==> config.mk <==
export PLATFORM = ihp-sg13g2
export DESIGN_NAME = serial_divider_wb
export DESIGN_NICKNAME = d
export VERILOG_FILES = /design/src/rtl/serial_divider_pkg.sv /design/src/rtl/serial_divider_core.sv /design/src/rtl/serial_divider_wb.sv
export SDC_FILE = /design/constraint.sdc
export NUM_CORES = 1
export LEC_CHECK = 0
export ABC_CLOCK_PERIOD_IN_PS = 2200
export BUFFER_PORTS_ARGS = -buffer_cell sg13g2_buf_2
export CAP_MARGIN = 10
export CORE_MARGIN = 20
export CORE_UTILIZATION = 55
export DETAILED_ROUTE_END_ITERATION = 7
export HOLD_SLACK_MARGIN = 0.15
export PLACE_DENSITY = 0.78
export SLEW_MARGIN = 30
export SYNTH_ARGS = -nofsm -noshare
export SYNTH_HDL_FRONTEND = slang
export SYNTH_HIERARCHICAL = 1
export SYNTH_SLANG_ARGS = --single-unit
==> constraint.sdc <==
create_clock -name clk_i -period 2.2 [get_ports clk_i]
set_input_delay 0 -clock clk_i [delete_from_list [all_inputs] [get_ports clk_i]]
set_output_delay 0 -clock clk_i [all_outputs]
set_load 0.01 [all_outputs]
==> src/rtl/serial_divider_pkg.sv <==
// Shared register map, bit indices and FSM encoding for the serial divider.
// cfg_ok() is the single place where legal XLEN/UNROLL combinations are defined.
package serial_divider_pkg;

    localparam logic [2:0] ADR_DIVIDEND  = 3'd0;
    localparam logic [2:0] ADR_DIVISOR   = 3'd1;
    localparam logic [2:0] ADR_CTRL      = 3'd2;
    localparam logic [2:0] ADR_STATUS    = 3'd3;
    localparam logic [2:0] ADR_QUOTIENT  = 3'd4;
    localparam logic [2:0] ADR_REMAINDER = 3'd5;

    localparam int CTRL_START  = 0;
    localparam int CTRL_SIGNED = 1;
    localparam int CTRL_IEN    = 2;

    localparam int STAT_BUSY = 0;
    localparam int STAT_DONE = 1;
    localparam int STAT_DZ   = 2;

    typedef enum logic [1:0] {
        ST_IDLE,
        ST_PREP,
        ST_CALC,
        ST_FIX
    } state_e;

    function automatic bit cfg_ok(int xlen, int unroll);
        return (unroll == 1 || unroll == 2 || unroll == 4) && (xlen % unroll == 0);
    endfunction

endpackage

==> src/rtl/serial_divider_core.sv <==
// Restoring divider datapath: operand latch, sign handling, UNROLL-step
// subtract chain per cycle, and the IDLE/PREP/CALC/FIX sequencer.
module serial_divider_core
    import serial_divider_pkg::*;
#(
    parameter int XLEN   = 32,
    parameter int UNROLL = 1
) (
    input  logic            clk_i,
    input  logic            reset_ni,
    input  logic            start_i,
    input  logic            signed_i,
    input  logic [XLEN-1:0] dividend_i,
    input  logic [XLEN-1:0] divisor_i,
    output logic            busy_o,
    output logic            prep_o,
    output logic            fix_o,
    output logic            dz_pend_o,
    output logic [XLEN-1:0] quotient_o,
    output logic [XLEN-1:0] remainder_o
);

    localparam int ITERS = XLEN / UNROLL;
    localparam int CW    = $clog2(ITERS + 1);

    if (!cfg_ok(XLEN, UNROLL)) begin : g_bad_cfg
        $error("serial_divider_core: XLEN must be a multiple of UNROLL, UNROLL in {1,2,4}");
    end

    state_e          state, state_nx;
    logic [XLEN-1:0] a_q, b_q, div_q, quo_q, rem_q;
    logic            sgn_q, qneg_q, rneg_q, dz_q;
    logic [CW-1:0]   cnt_q;
    logic            a_neg, b_neg;
    logic [XLEN-1:0] a_abs, b_abs;

    assign a_neg = sgn_q & a_q[XLEN-1];
    assign b_neg = sgn_q & b_q[XLEN-1];
    assign a_abs = a_neg ? -a_q : a_q;
    assign b_abs = b_neg ? -b_q : b_q;

    // Each step shifts one dividend bit into the partial remainder and keeps
    // the difference only when it did not borrow.
    logic [UNROLL:0][XLEN-1:0] r_ch, q_ch;
    assign r_ch[0] = rem_q;
    assign q_ch[0] = quo_q;

    for (genvar i = 0; i < UNROLL; i++) begin : g_step
        logic [XLEN:0] t, d;
        assign t         = {r_ch[i], q_ch[i][XLEN-1]};
        assign d         = t - {1'b0, div_q};
        assign r_ch[i+1] = d[XLEN] ? t[XLEN-1:0] : d[XLEN-1:0];
        assign q_ch[i+1] = {q_ch[i][XLEN-2:0], ~d[XLEN]};
    end

    always_comb begin
        state_nx = state;
        case (state)
            ST_IDLE: if (start_i) state_nx = ST_PREP;
            ST_PREP: state_nx = (b_q == '0) ? ST_FIX : ST_CALC;
            ST_CALC: if (cnt_q == CW'(1)) state_nx = ST_FIX;
            ST_FIX:  state_nx = ST_IDLE;
            default: state_nx = ST_IDLE;
        endcase
    end

    always_ff @(posedge clk_i or negedge reset_ni) begin
        if (!reset_ni) begin
            state       <= ST_IDLE;
            a_q         <= '0;
            b_q         <= '0;
            sgn_q       <= 1'b0;
            div_q       <= '0;
            quo_q       <= '0;
            rem_q       <= '0;
            qneg_q      <= 1'b0;
            rneg_q      <= 1'b0;
            dz_q        <= 1'b0;
            cnt_q       <= '0;
            quotient_o  <= '0;
            remainder_o <= '0;
        end else begin
            state <= state_nx;
            case (state)
                ST_IDLE: if (start_i) begin
                    a_q   <= dividend_i;
                    b_q   <= divisor_i;
                    sgn_q <= signed_i;
                end
                ST_PREP: begin
                    div_q  <= b_abs;
                    quo_q  <= a_abs;
                    rem_q  <= '0;
                    qneg_q <= a_neg ^ b_neg;
                    rneg_q <= a_neg;
                    dz_q   <= (b_q == '0);
                    cnt_q  <= CW'(ITERS);
                end
                ST_CALC: begin
                    rem_q <= r_ch[UNROLL];
                    quo_q <= q_ch[UNROLL];
                    cnt_q <= cnt_q - CW'(1);
                end
                ST_FIX: begin
                    // Divide by zero bypasses sign correction entirely.
                    if (dz_q) begin
                        quotient_o  <= '1;
                        remainder_o <= a_q;
                    end else begin
                        quotient_o  <= qneg_q ? -quo_q : quo_q;
                        remainder_o <= rneg_q ? -rem_q : rem_q;
                    end
                end
                default: ;
            endcase
        end
    end

    assign busy_o    = (state != ST_IDLE);
    assign prep_o    = (state == ST_PREP);
    assign fix_o     = (state == ST_FIX);
    assign dz_pend_o = dz_q;

endmodule

==> src/rtl/serial_divider_wb.sv <==
// Wishbone register file and interrupt around serial_divider_core.
// Writes commit in the ack cycle, so a start launches PREP the cycle after ack.
module serial_divider_wb
    import serial_divider_pkg::*;
#(
    parameter int XLEN   = 32,
    parameter int UNROLL = 1,
    parameter int WBW    = 32
) (
    input  logic             clk_i,
    input  logic             reset_ni,
    input  logic             wbs_stb_i,
    input  logic             wbs_cyc_i,
    input  logic             wbs_we_i,
    input  logic [WBW/8-1:0] wbs_sel_i,
    input  logic [WBW-1:0]   wbs_adr_i,
    input  logic [WBW-1:0]   wbs_dat_i,
    output logic             wbs_ack_o,
    output logic [WBW-1:0]   wbs_dat_o,
    output logic             busy_o,
    output logic             start_o,
    output logic             fini_o,
    output logic             irq_o
);

    if (WBW < XLEN) begin : g_bad_wbw
        $error("serial_divider_wb: WBW must be >= XLEN");
    end

    logic [XLEN-1:0] dividend_q, divisor_q, be_mask, quotient, remainder;
    logic            signed_q, ien_q, done_q, dz_q, fini_q, ack_q;
    logic [WBW-1:0]  dat_q, rdata;
    logic            core_busy, core_prep, core_fix, core_dz;
    logic [2:0]      idx;
    logic            req, wr, ctrl_hit, stat_hit, start_acc;
    logic            unused_bits;

    assign unused_bits = ^{wbs_adr_i, wbs_dat_i, wbs_sel_i};

    assign idx       = wbs_adr_i[4:2];
    assign req       = wbs_stb_i & wbs_cyc_i;
    assign wr        = req & wbs_we_i & ack_q;
    assign ctrl_hit  = (idx == ADR_CTRL) & wbs_sel_i[0];
    assign stat_hit  = (idx == ADR_STATUS) & wbs_sel_i[0];
    assign start_acc = wr & ctrl_hit & wbs_dat_i[CTRL_START] & ~core_busy;

    always_comb begin
        be_mask = '0;
        for (int i = 0; i < XLEN; i++) be_mask[i] = wbs_sel_i[i/8];
    end

    always_comb begin
        rdata = '0;
        case (idx)
            ADR_DIVIDEND:  rdata[XLEN-1:0] = dividend_q;
            ADR_DIVISOR:   rdata[XLEN-1:0] = divisor_q;
            ADR_CTRL: if (wbs_sel_i[0]) begin
                rdata[CTRL_SIGNED] = signed_q;
                rdata[CTRL_IEN]    = ien_q;
            end
            ADR_STATUS: if (wbs_sel_i[0]) begin
                rdata[STAT_BUSY] = core_busy;
                rdata[STAT_DONE] = done_q;
                rdata[STAT_DZ]   = dz_q;
            end
            ADR_QUOTIENT:  rdata[XLEN-1:0] = quotient;
            ADR_REMAINDER: rdata[XLEN-1:0] = remainder;
            default: ;
        endcase
    end

    always_ff @(posedge clk_i or negedge reset_ni) begin
        if (!reset_ni) begin
            ack_q      <= 1'b0;
            dat_q      <= '0;
            dividend_q <= '0;
            divisor_q  <= '0;
            signed_q   <= 1'b0;
            ien_q      <= 1'b0;
            done_q     <= 1'b0;
            dz_q       <= 1'b0;
            fini_q     <= 1'b0;
        end else begin
            ack_q  <= req & ~ack_q;
            dat_q  <= (req & ~ack_q & ~wbs_we_i) ? rdata : '0;
            fini_q <= core_fix;
            if (wr && idx == ADR_DIVIDEND)
                dividend_q <= (dividend_q & ~be_mask) | (wbs_dat_i[XLEN-1:0] & be_mask);
            if (wr && idx == ADR_DIVISOR)
                divisor_q <= (divisor_q & ~be_mask) | (wbs_dat_i[XLEN-1:0] & be_mask);
            if (wr & ctrl_hit) begin
                signed_q <= wbs_dat_i[CTRL_SIGNED];
                ien_q    <= wbs_dat_i[CTRL_IEN];
            end
            // A completion in the same cycle as a clear write keeps the flag set.
            if (core_fix)
                done_q <= 1'b1;
            else if (start_acc || (wr & stat_hit & wbs_dat_i[STAT_DONE]))
                done_q <= 1'b0;
            if (core_fix & core_dz)
                dz_q <= 1'b1;
            else if (start_acc || (wr & stat_hit & wbs_dat_i[STAT_DZ]))
                dz_q <= 1'b0;
        end
    end

    serial_divider_core #(
        .XLEN   (XLEN),
        .UNROLL (UNROLL)
    ) u_core (
        .clk_i       (clk_i),
        .reset_ni    (reset_ni),
        .start_i     (start_acc),
        .signed_i    (wbs_dat_i[CTRL_SIGNED]),
        .dividend_i  (dividend_q),
        .divisor_i   (divisor_q),
        .busy_o      (core_busy),
        .prep_o      (core_prep),
        .fix_o       (core_fix),
        .dz_pend_o   (core_dz),
        .quotient_o  (quotient),
        .remainder_o (remainder)
    );

    assign wbs_ack_o = ack_q;
    assign wbs_dat_o = dat_q;
    assign busy_o    = core_busy;
    assign start_o   = core_prep;
    assign fini_o    = fini_q;
    assign irq_o     = done_q & ien_q;

endmodule

==> out/summary.txt, run 1 <==
Status -> complete, but fails checks
Failing checks -> setup timing
CP endpoint -> u_core/remainder_o[29]
First-pass GRT wire length -> 125,000 µm
Vias after detailed routing -> 17,600
Dpl cell area -> 35,500 µm²
CP startpoint -> u_core/rem_q[1]
GRT overflow -> 0
Critical R2R Capture -> u_core/remainder_o[29]
Hold Fails Final Rpt -> 0
Starting Density -> 0.562
Cell area after synthesis -> 33,500 µm²
Slew @ Worst Pin -> 656 ps
Ranking of synthesized cells by area -> dfrbpq_1, o21ai_1, mux2_1
CP Cell Sequence -> or4_2 -> nor4_2 -> nand4_1 -> buf_1 -> nor4_2 -> nand3_1 -> buf_4 -> nor4_2 -> nand2b_2 -> nand2b_2 -> or2_1 -> nand2b_2 -> nand3b_1 -> o21ai_1 -> xor2_1 -> o21ai_1
Row cnt -> 64
Initial antenna violation count -> 0
Post-synthesis average cell area -> 16.8 µm²
FF-to-FF Start -> u_core/rem_q[1]
Startpoint types -> flop
Peak supply drop -> 5430 µV
Largest net degree at the start of global routing -> 9
Busiest metal layer after global routing -> Metal2
Metal2 track demand over resource -> 0.325
Clock Tree Buf Depth -> 3
Worst skew pair latency -> 330 ps
Clk sinks -> 338
RSZ-0062 raised after global routing -> yes
Metal4 Resource Use GR -> 0.0204
Max Cap Viol -> 0
Via-to-Cell Ratio -> 6.89
Final GP Congestion -> 0.517
Leading area contributor after synthesis -> dfrbpq_1
Crit share post-route -> 1.18
DRT Wirelength -> 82,000 µm
Most frequent cell after synthesis -> dfrbpq_1
DRT iter0 DRCs -> 1,371
Synth Warn # -> 4
Detail Route Antenna Nets -> 0
Slowest stage cell, crit path -> or4_2
Slowest stage delay, CP -> 270 ps
Fin area -> 40,700 µm²
Die footprint -> 82,200 µm²
Pwr per Cell Area -> 360 nW/µm²
F_max -> 0.386 GHz
Top cell type's share of synthesized area -> 0.494
TritonRoute pass-1 iters -> 5
Global Route Usage Sum -> 0.130
Tmin final -> 2590 ps
Tap Cells -> 0
Dpl hpwl -> 57,000 µm
Clock transition at path regs -> 30 ps
Core Footprint -> 59,600 µm²
Ys flop type -> dfrbpq_1
Synth top cells by count -> dfrbpq_1, o21ai_1, nand2_1, a21oi_1, buf_1
Setup violators final -> 72
Synth Net Count -> 2,065
# diodes -> 0
CTS root buffer -> buf_8
Post-Syn Instances -> 1,992
Max-fanout violation count -> 0
Metal3 GRT Util -> 0.189
Count of cell types in the netlist -> 39
Reg2reg setup slack -> -390 ps
H-tree Lvls -> 3
Leakage -> 1510 nW
Post-route setup slack -> -391 ps
WS Path Type -> flop to flop
DR WL/cell -> 32.1 µm
CTS tree -> built
Pwr Total -> 0.0147 W
Die Ht -> 287 µm
Worst hold path class -> input port to flop
Final Util -> 0.683
Worst setup EP type -> flop
Post-synthesis register bit count -> 338
Num CTS Buffers -> 52
Share of cells above drive strength 1 -> 0.118
Post-layout nets -> 2,626
# DRC -> 0
Setup TNS -> -14,980 ps
Rel. slew slack -> 0.738
Clk_skew -> 7.81 ps
Fin. max-slew vios -> 0
I/O pins -> 110
Synth-to-layout area growth -> 21.6%
Sequential share of the synthesized area -> 0.494
I/O Buffers -> 80
Number of global-route vias before repair -> 17,100
Critical Path RT -> 2400 ps
WHS -> 206 ps
Reg2Reg Depth -> 16
CP arrival -> 2790 ps
Chip width -> 287 µm
Crit-path max FO -> 4
-- registers in the layout, summed over array words and instances (netlist names) --
register,count
divisor_q,32
u_core/quo_q,32
u_core/a_q,32
dividend_q,32
wbs_ack_o,1
fini_o,1
u_core/dz_pend_o,1
ien_q,1
u_core/div_q,32
wbs_dat_o,32
u_core/b_q,32
done_q,1
u_core/state,2
u_core/remainder_o,32
u_core/rneg_q,1
signed_q,1
u_core/cnt_q,6
dz_q,1
u_core/qneg_q,1
u_core/rem_q,32
u_core/sgn_q,1
u_core/quotient_o,32
-- layer usage --
metal,routed length [µm],vias up
Metal1,-,8183
Metal2,40200,8315
Metal3,33800,1078
Metal4,7650,53
Metal5,427,-
-- worst max-delay path: cells and delay by family (launching register included) --
family | cells | cell delay, ps
buffers and inverters | 2 | 210
and+or+nand+nor | 11 | 1650
xor gates and xnor gates | 1 | 160
AOI/OAI and AO/OA | 2 | 240
DFF | 1 | 180
-- what timing repair did --
item	CTS	global route
gates cloned	0	0
setup buffers	194	52
pin swaps	48	73
hold buffers	61	0
endpoints found under the setup margin	60	101
hold endpoints to repair	87	0
resized for setup	69	70
-- stage by stage --
step,worst slack (ps),std cells
after floorplan,-205,1992
after global placement,-183,2287
after detailed placement,-276,2287
after CTS,-192,2598
after global routing,-571,2557
final,-391,2557
-- where the power goes --
part | total (W) | internal (W) | switching [W]
Clock | 0.00537 | 0.00352 | 0.00185
Sequential | 0.00847 | 0.00838 | 0.0000898
Combinational | 0.000837 | 0.000388 | 0.000449
-- worst min path at each step --
stage                   start         to  slack, ps  cells past startpoint
global placement    wbs_stb_i  wbs_ack_o        160                      3
CTS                 wbs_cyc_i  wbs_ack_o        170                      4
global route        wbs_cyc_i  wbs_ack_o        170                      4
finish              wbs_cyc_i  wbs_ack_o        210                      4
detailed placement  wbs_stb_i  wbs_ack_o        180                      3
floorplan           wbs_stb_i  wbs_ack_o         90                      2
-- layout make-up --
cell class,instances,area [µm²]
sequential,338,16600
inverter,93,517
fill,2550,18900
timing repair buffer,665,5980
multi-input combinational,1403,15200
clock buffer,58,2430
-- placed cells by master (no fill, tap or decap), drive strengths merged, types with 61 or more instances in the layout --
master       count
buf            662
dfrbpq         338
nand2          250
o21ai          247
a21oi          124
mux2           120
xor2            96
a22oi           95
inv             93
nor2            90
xnor2           89
nand2b          69
dlygate4sd3     61
-- cells by family (layout without fill, tap and decap cells) --
group | count (synthesis) | after routing | share of synthesized area
AOI/OAI and AO/OA | 491 | 491 | 0.141
and+or+nand+nor | 607 | 607 | 0.157
buffers and inverters | 251 | 816 | 0.0621
xor gates and xnor gates | 185 | 185 | 0.0802
muxes | 120 | 120 | 0.0650
DFF | 338 | 338 | 0.494
No activity file was read; power rests on OpenSTA's default activity.
==> inputs of run 2 (changes only) <==
--- a/config.mk
+++ b/config.mk
@@ -5,13 +5,14 @@
 export SDC_FILE = /design/constraint.sdc
 export NUM_CORES = 1
 export LEC_CHECK = 0
+export ABC_AREA = 1
 export ABC_CLOCK_PERIOD_IN_PS = 2200
 export BUFFER_PORTS_ARGS = -buffer_cell sg13g2_buf_2
 export CAP_MARGIN = 10
 export CORE_MARGIN = 20
 export CORE_UTILIZATION = 55
+export CTS_BUF_LIST = sg13g2_buf_8 sg13g2_buf_16
 export DETAILED_ROUTE_END_ITERATION = 7
-export HOLD_SLACK_MARGIN = 0.15
 export PLACE_DENSITY = 0.78
 export SLEW_MARGIN = 30
 export SYNTH_ARGS = -nofsm -noshare
==> out/summary.txt, run 2 <==
Status -> complete, but fails checks
Failing checks -> setup timing
First-pass GRT wire length -> 139,000 µm (+11%)
Die footprint -> 81,500 µm² (-0.86%)
Tap Cells -> 0 (unchanged)
Dpl cell area -> 35,500 µm² (+0.13%)
Fin area -> 42,200 µm² (+3.7%)
Most frequent cells in the layout -> buf_1, dfrbpq_1, nand2_1
WS Path Type -> flop to flop
# fillers -> 2,410 (-5.5%)
Synth top cells by count -> dfrbpq_1, nand2_1, o21ai_1, inv_1, nor2_1
DR WL/cell -> 29.9 µm (-6.9%)
Setup violators final -> 95 (+32%)
Startpoint types -> flop
Worst skew pair latency -> 340 ps (about the same)
Worst hold path class -> input port to flop
Slew @ Worst Pin -> 491 ps (-166 ps)
Post-route setup slack -> -1080 ps (-686 ps)
CP arrival -> 3470 ps (+680 ps)
Dpl hpwl -> 56,400 µm (-1.0%)
Max Cap Viol -> 0 (unchanged)
Max-fanout violation count -> 0 (unchanged)
Clk_skew -> 21.5 ps (+13.7 ps)
Vias after detailed routing -> 20,100 (+14%)
Post-synthesis register bit count -> 338 (unchanged)
Clk sinks -> 338 (unchanged)
Cell area after synthesis -> 33,200 µm² (-1.0%)
Rel. slew slack -> 0.804 (+0.0662)
Post-synthesis average cell area -> 15.5 µm² (-7.5%)
Critical Path RT -> 2390 ps (about the same)
Peak supply drop -> 14,000 µV (+160%)
Reg2reg setup slack -> -1080 ps (-690 ps)
Final GP Congestion -> 0.506 (-2.1%)
DRT Wirelength -> 90,100 µm (+9.9%)
Clock transition at path regs -> 30 ps (about the same)
Crit-path max FO -> 7 (+3)
RSZ-0062 raised after global routing -> yes
Tmin final -> 3280 ps (+686 ps)
Count of cell types in the netlist -> 34 (-13%)
Die Ht -> 286 µm (-0.43%)
# DRC -> 0 (unchanged)
TritonRoute pass-1 iters -> 5 (unchanged)
Crit share post-route -> 1.49 (+0.312)
Via-to-Cell Ratio -> 6.67 (-3.3%)
WHS -> 36.6 ps (-170 ps)
Post-layout nets -> 3,086 (+18%)
H-tree Lvls -> 3 (unchanged)
Ranking of synthesized cells by area -> dfrbpq_1, nand2_1, o21ai_1
Sequential share of the synthesized area -> 0.499 (+0.00503)
Ys flop type -> dfrbpq_1
Kind of cell adding the most delay to the critical path -> simple AND/OR/NAND/NOR gates
DRT iter0 DRCs -> 1,797 (+31%)
Row cnt -> 64 (unchanged)
Number of global-route vias before repair -> 19,300 (+13%)
F_max -> 0.305 GHz (-21%)
Fin. max-slew vios -> 0 (unchanged)
Slowest stage cell, crit path -> dfrbpq_2
Hold Fails Final Rpt -> 0 (unchanged)
Leading area contributor after synthesis -> dfrbpq_1
Synth Warn # -> 4 (unchanged)
Clock Tree Buf Depth -> 3 (unchanged)
Starting Density -> 0.559 (-0.00346)
Post-Syn Instances -> 2,133 (+7.1%)
CTS tree -> built
CTS root buffer -> buf_8
GRT overflow -> 0 (unchanged)
Pwr per Cell Area -> 540 nW/µm² (+50%)
Top cell type's share of synthesized area -> 0.499 (+0.00503)
Chip width -> 286 µm (-0.43%)
Core Footprint -> 59,300 µm² (-0.39%)
Leakage -> 1430 nW (-5.1%)
Critical path's most frequent cell -> nand2_2
Commonest non-fill, non-tap cell in the layout -> buf_1
Worst setup EP type -> flop
Synth Net Count -> 2,206 (+6.8%)
Most frequent cell after synthesis -> dfrbpq_1
Buf/Inv on CP -> 4 (+2)
Slowest stage delay, CP -> 210 ps (-60 ps)
Num CTS Buffers -> 52 (unchanged)
I/O pins -> 110 (unchanged)
Detail Route Antenna Nets -> 0 (unchanged)
I/O Buffers -> 80 (unchanged)
# diodes -> 0 (unchanged)
Largest net degree at the start of global routing -> 9 (unchanged)
Synth-to-layout area growth -> 27.4%
Share of cells above drive strength 1 -> 0.156 (+0.0376)
Global Route Usage Sum -> 0.144 (+0.0143)
Initial antenna violation count -> 0 (unchanged)
-- run 2: cell types whose count changed in the layout (fill, tap and decap cells not counted), sizes merged, moves of 16 or more --
cell,before,now
a21oi,124,184
a22oi,95,138
o21ai,247,216
buf,662,973
nand2b,69,30
nor4,17,1
nand2,250,335
xor2,96,26
and2,19,0
mux2,120,18
nor2,90,223
nand3,39,92
dlygate4sd3,61,38
inv,93,250
-- run 2: through the flow --
stage                     TNS, ps  total power [W]  setup slack, ps  std cells  utilization
after floorplan            -18020           0.0143             -474       2133            -
after global placement     -34480           0.0155             -642       2511        0.599
after detailed placement   -39880           0.0157             -748       2511        0.599
after CTS                  -42230           0.0221             -667       3118        0.717
after global routing       -85250           0.0236            -1250       3017        0.712
final                      -68590           0.0228            -1080       3017        0.712
-- run 2: cell type report --
| type | count | area (µm²) | area share |
|---|---|---|---|
| repair buffers | 953 | 7880 | 0.187 |
| flip-flops and latches | 338 | 16600 | 0.393 |
| multi-input cells | 1418 | 13800 | 0.328 |
| clock buffers | 58 | 2430 | 0.0577 |
| inverters | 250 | 1480 | 0.0351 |
-- run 2: final timing paths --
| path | startpoint | to | cells past startpoint |
|---|---|---|---|
| max | u_core/rem_q[0] | u_core/rem_q[14] | 40 |
| min | wbs_sel_i[0] | dividend_q[2] | 3 |
| max reg2reg | u_core/rem_q[0] | u_core/rem_q[14] | 40 |
| min reg2reg | signed_q | signed_q | 2 |
| max in group asynchronous | reset_ni | u_core/quo_q[6] | 6 |
| min in group asynchronous | reset_ni | wbs_ack_o | 3 |
-- run 2: power by group --
part / switching (W) / total, W / internal [W]
logic: 0.00382 / 0.00645 / 0.00264
clock network: 0.00189 / 0.00541 / 0.00352
registers: 0.000823 / 0.0109 / 0.0101
total: 0.00653 / 0.0228 / 0.0163
-- run 2: routing by layer --
metal | routed length (µm) | GRT usage | part of all wire | vias up
Metal4 | 11700 | 0.0303 | 0.13 | 43
Metal5 | 311 | 0.000381 | 0.0035 | -
Metal2 | 42400 | 0.368 | 0.47 | 9425
Metal3 | 35700 | 0.200 | 0.40 | 1596
Metal1 | - | - | - | 9056
-- run 2: repair_timing --
item                                   4_1_cts  5_1_grt
endpoints found under the hold margin       70        1
gates resized for setup                     53      108
hold buffers                                37        1
setup endpoints to repair                   81      103
pin swaps                                   30       86
setup buffers                              520       87
-- run 2: worst register-to-register path, delay by kind of cell, from the launching register on --
kind / cells / stage delay, ps
and+or+nand+nor: 34 / 2460
buffers and inverters: 4 / 320
AOI/OAI and AO/OA: 2 / 160
DFF: 1 / 210
-- run 2: logic make-up after synthesis --
group                  Yosys count  share of synthesized area
AND/OR/NAND/NOR                726                      0.181
AO/OA/AOI/OAI                  544                      0.157
buffers and inverters          377                     0.0959
flip-flops                     338                      0.499
XOR/XNOR                       130                     0.0569
multiplexers                    18                    0.00985
==> inputs of run 3 (changes only) <==
--- a/config.mk
+++ b/config.mk
@@ -6,14 +6,14 @@
 export NUM_CORES = 1
 export LEC_CHECK = 0
 export ABC_AREA = 1
-export ABC_CLOCK_PERIOD_IN_PS = 2200
-export BUFFER_PORTS_ARGS = -buffer_cell sg13g2_buf_2
+export ABC_CLOCK_PERIOD_IN_PS = 3900
+export BUFFER_PORTS_ARGS = -buffer_cell sg13g2_buf_1
 export CAP_MARGIN = 10
 export CORE_MARGIN = 20
 export CORE_UTILIZATION = 55
 export CTS_BUF_LIST = sg13g2_buf_8 sg13g2_buf_16
 export DETAILED_ROUTE_END_ITERATION = 7
-export PLACE_DENSITY = 0.78
+export PLACE_DENSITY = 0.75
 export SLEW_MARGIN = 30
 export SYNTH_ARGS = -nofsm -noshare
 export SYNTH_HDL_FRONTEND = slang
==> constraint.sdc (replaced) <==
create_clock -name clk_i -period 3.9 [get_ports clk_i]
set_input_delay 0 -clock clk_i [delete_from_list [all_inputs] [get_ports clk_i]]
set_output_delay 0 -clock clk_i [all_outputs]
set_load 0.01 [all_outputs]
==> out/summary.txt, run 3 (synthesized netlist as in run 2, its figures left out) <==
Metal3 Wirelength -> 30,000 µm (-16%)
Final GP Congestion -> 0.504 (-0.41%)
# fillers -> 2,966 (+23%)
Register area -> 16,600 µm² (-0.12%)
Die Ht -> 286 µm (unchanged)
Row cnt -> 64 (unchanged)
GRT overflow -> 0 (unchanged)
Reg2Reg Depth -> 39 (-2.5%)
RSZ-0062 raised after global routing -> no
Critical R2R Capture -> u_core/rem_q[7]
CP arrival -> 3580 ps (+110 ps)
Place WS -> 519 ps (+1270 ps)
Multi-input logic area -> 13,400 µm² (-3.1%)
Max-fanout violation count -> 0 (unchanged)
DR WL/cell -> 28.2 µm (-5.7%)
Rel. slew slack -> 0.839 (+0.0344)
Peak supply drop -> 19,400 µV (+39%)
Critical path's most frequent cell -> nand2_2
Die footprint -> 81,500 µm² (unchanged)
Num CTS Buffers -> 52 (unchanged)
TritonRoute pass-1 iters -> 7 (+2)
Clk_skew -> 7.07 ps (-14.4 ps)
Initial antenna violation count -> 0 (unchanged)
Clock Tree Buf Depth -> 3 (unchanged)
Crit share post-route -> 0.874 (-0.616)
DRT Wirelength -> 67,000 µm (-26%)
I/O pins -> 110 (unchanged)
# DRC -> 0 (unchanged)
Dpl hpwl -> 51,300 µm (-9.1%)
Hold Fails Final Rpt -> 0 (unchanged)
Number of global-route vias before repair -> 15,100 (-22%)
Startpoint types -> flop
Global Route Usage Sum -> 0.106 (-0.0384)
Commonest non-fill, non-tap cell in the layout -> dfrbpq_1
FF-to-FF Start -> u_core/quo_q[31]
H-tree Lvls -> 3 (unchanged)
Slowest stage cell, crit path -> nand2_1
Starting Density -> 0.559 (unchanged)
CTS root buffer -> buf_8
F_max -> 0.293 GHz (-3.9%)
Hold path start -> wbs_sel_i[3]
Tmin final -> 3410 ps (+132 ps)
Core Footprint -> 59,300 µm² (unchanged)
Clk sinks -> 338 (unchanged)
Hold-critical path endpoint -> divisor_q[24]
Share of cells above drive strength 1 -> 0.0803 (-0.0758)
CP startpoint -> u_core/quo_q[31]
# diodes -> 0 (unchanged)
DRT iter0 DRCs -> 1,079 (-40%)
Slew @ Worst Pin -> 404 ps (-86.3 ps)
Setup violators final -> 0 (-100%)
Placed cell count -> 2,282 (-9.1%)
Post-layout nets -> 2,447 (-21%)
Critical Path RT -> 4070 ps (+1680 ps)
Slowest stage delay, CP -> 260 ps (+50 ps)
Worst hold path class -> input port to flop
Routed wl Metal4 -> 2990 µm (-74%)
Reg2reg setup slack -> 490 ps (+1570 ps)
Status -> complete, no violations
Wire length on Metal2 -> 34,000 µm (-20%)
Vias after detailed routing -> 15,500 (-23%)
Tap Cells -> 0 (unchanged)
Crit-path max FO -> 8 (+1)
Post-CTS resize count -> 0 (-100%)
Final Util -> 0.615 (-0.0967)
Post-route setup slack -> 491 ps (+1570 ps)
Pwr per Cell Area -> 317 nW/µm² (-41%)
Chip width -> 286 µm (unchanged)
CTS tree -> built
Setup TNS -> 0 ps (+68,590 ps)
Worst skew pair latency -> 320 ps (-20 ps)
WS Path Type -> flop to flop
Hold depth -> 3 (unchanged)
Fin. max-slew vios -> 0 (unchanged)
Max Cap Viol -> 0 (unchanged)
Worst setup EP type -> flop
Detail Route Antenna Nets -> 0 (unchanged)
Synth-to-layout area growth -> 10.0%
Clock transition at path regs -> 30 ps (about the same)
Leakage -> 1670 nW (+16%)
Via-to-Cell Ratio -> 6.51 (-2.5%)
Top Layer Used -> Metal5
First-pass GRT wire length -> 103,000 µm (-26%)
WHS -> 21.8 ps (-14.8 ps)
I/O Buffers -> 80 (unchanged)
Most frequent cells in the layout -> dfrbpq_1, nand2_1, buf_1
Finished Layout Cells -> 2,378 (-21%)
Largest net degree at the start of global routing -> 9 (unchanged)
-- run 3: changes by cell type in the layout (fill, tap and decap cells not counted), moves of 18 or more --
cell / before / now
a21oi_1: 165 / 183
nand2_1: 236 / 294
buf_2: 124 / 0
nand2_2: 99 / 41
a21oi_2: 19 / 1
nor2_1: 164 / 189
buf_1: 768 / 276
nor2_2: 59 / 34
-- run 3: layout make-up --
type	instances	area share
Sequential cell	338	0.454
Timing Repair Buffer	314	0.0719
Inverter	250	0.0398
Clock buffer	58	0.0667
Multi-Input combinational cell	1418	0.368
-- run 3: critical path, delay by kind of cell (launching register included) --
| kind | cells | cell delay, ps |
|---|---|---|
| AO/OA/AOI/OAI | 2 | 170 |
| buffers and inverters | 2 | 330 |
| flip-flops | 1 | 230 |
| AND/OR/NAND/NOR | 35 | 2530 |
-- run 3: worst max path at each step --
stage | slack, ps | end | depth (start not counted)
after floorplan | 1210 | u_core/remainder_o[31] | 38
after global placement | 640 | u_core/rem_q[4] | 39
after detailed placement | 520 | u_core/rem_q[7] | 39
after CTS | 500 | u_core/rem_q[7] | 39
after global routing | 90 | u_core/rem_q[10] | 39
final | 490 | u_core/rem_q[7] | 39
-- run 3: per-stage QoR --
stage,power (W),instance area [µm²]
6_report,0.0116,36500
5_1_grt,0.0120,36500
4_1_cts,0.0115,36500
3_5_place_dp,0.00851,33400
3_3_place_gp,0.00842,33400
2_1_floorplan,0.00801,33200
-- run 3: what timing repair did --
action                                 in CTS  in global routing
setup buffers                               0                  0
hold buffers                               38                  0
endpoints found under the hold margin      71                  0
-- run 3: metal layers --
layer | GRT usage | vias to the layer above
Metal5 | 0 | -
Metal4 | 0.00329 | 21
Metal3 | 0.170 | 498
Metal2 | 0.259 | 7176
Metal1 | - | 7774
-- run 3: power breakdown --
part | switching, W | internal [W]
combinational | 0.00153 | 0.000891
sequential | 0.000456 | 0.00570
clock | 0.00101 | 0.00198
total | 0.00300 | 0.00858
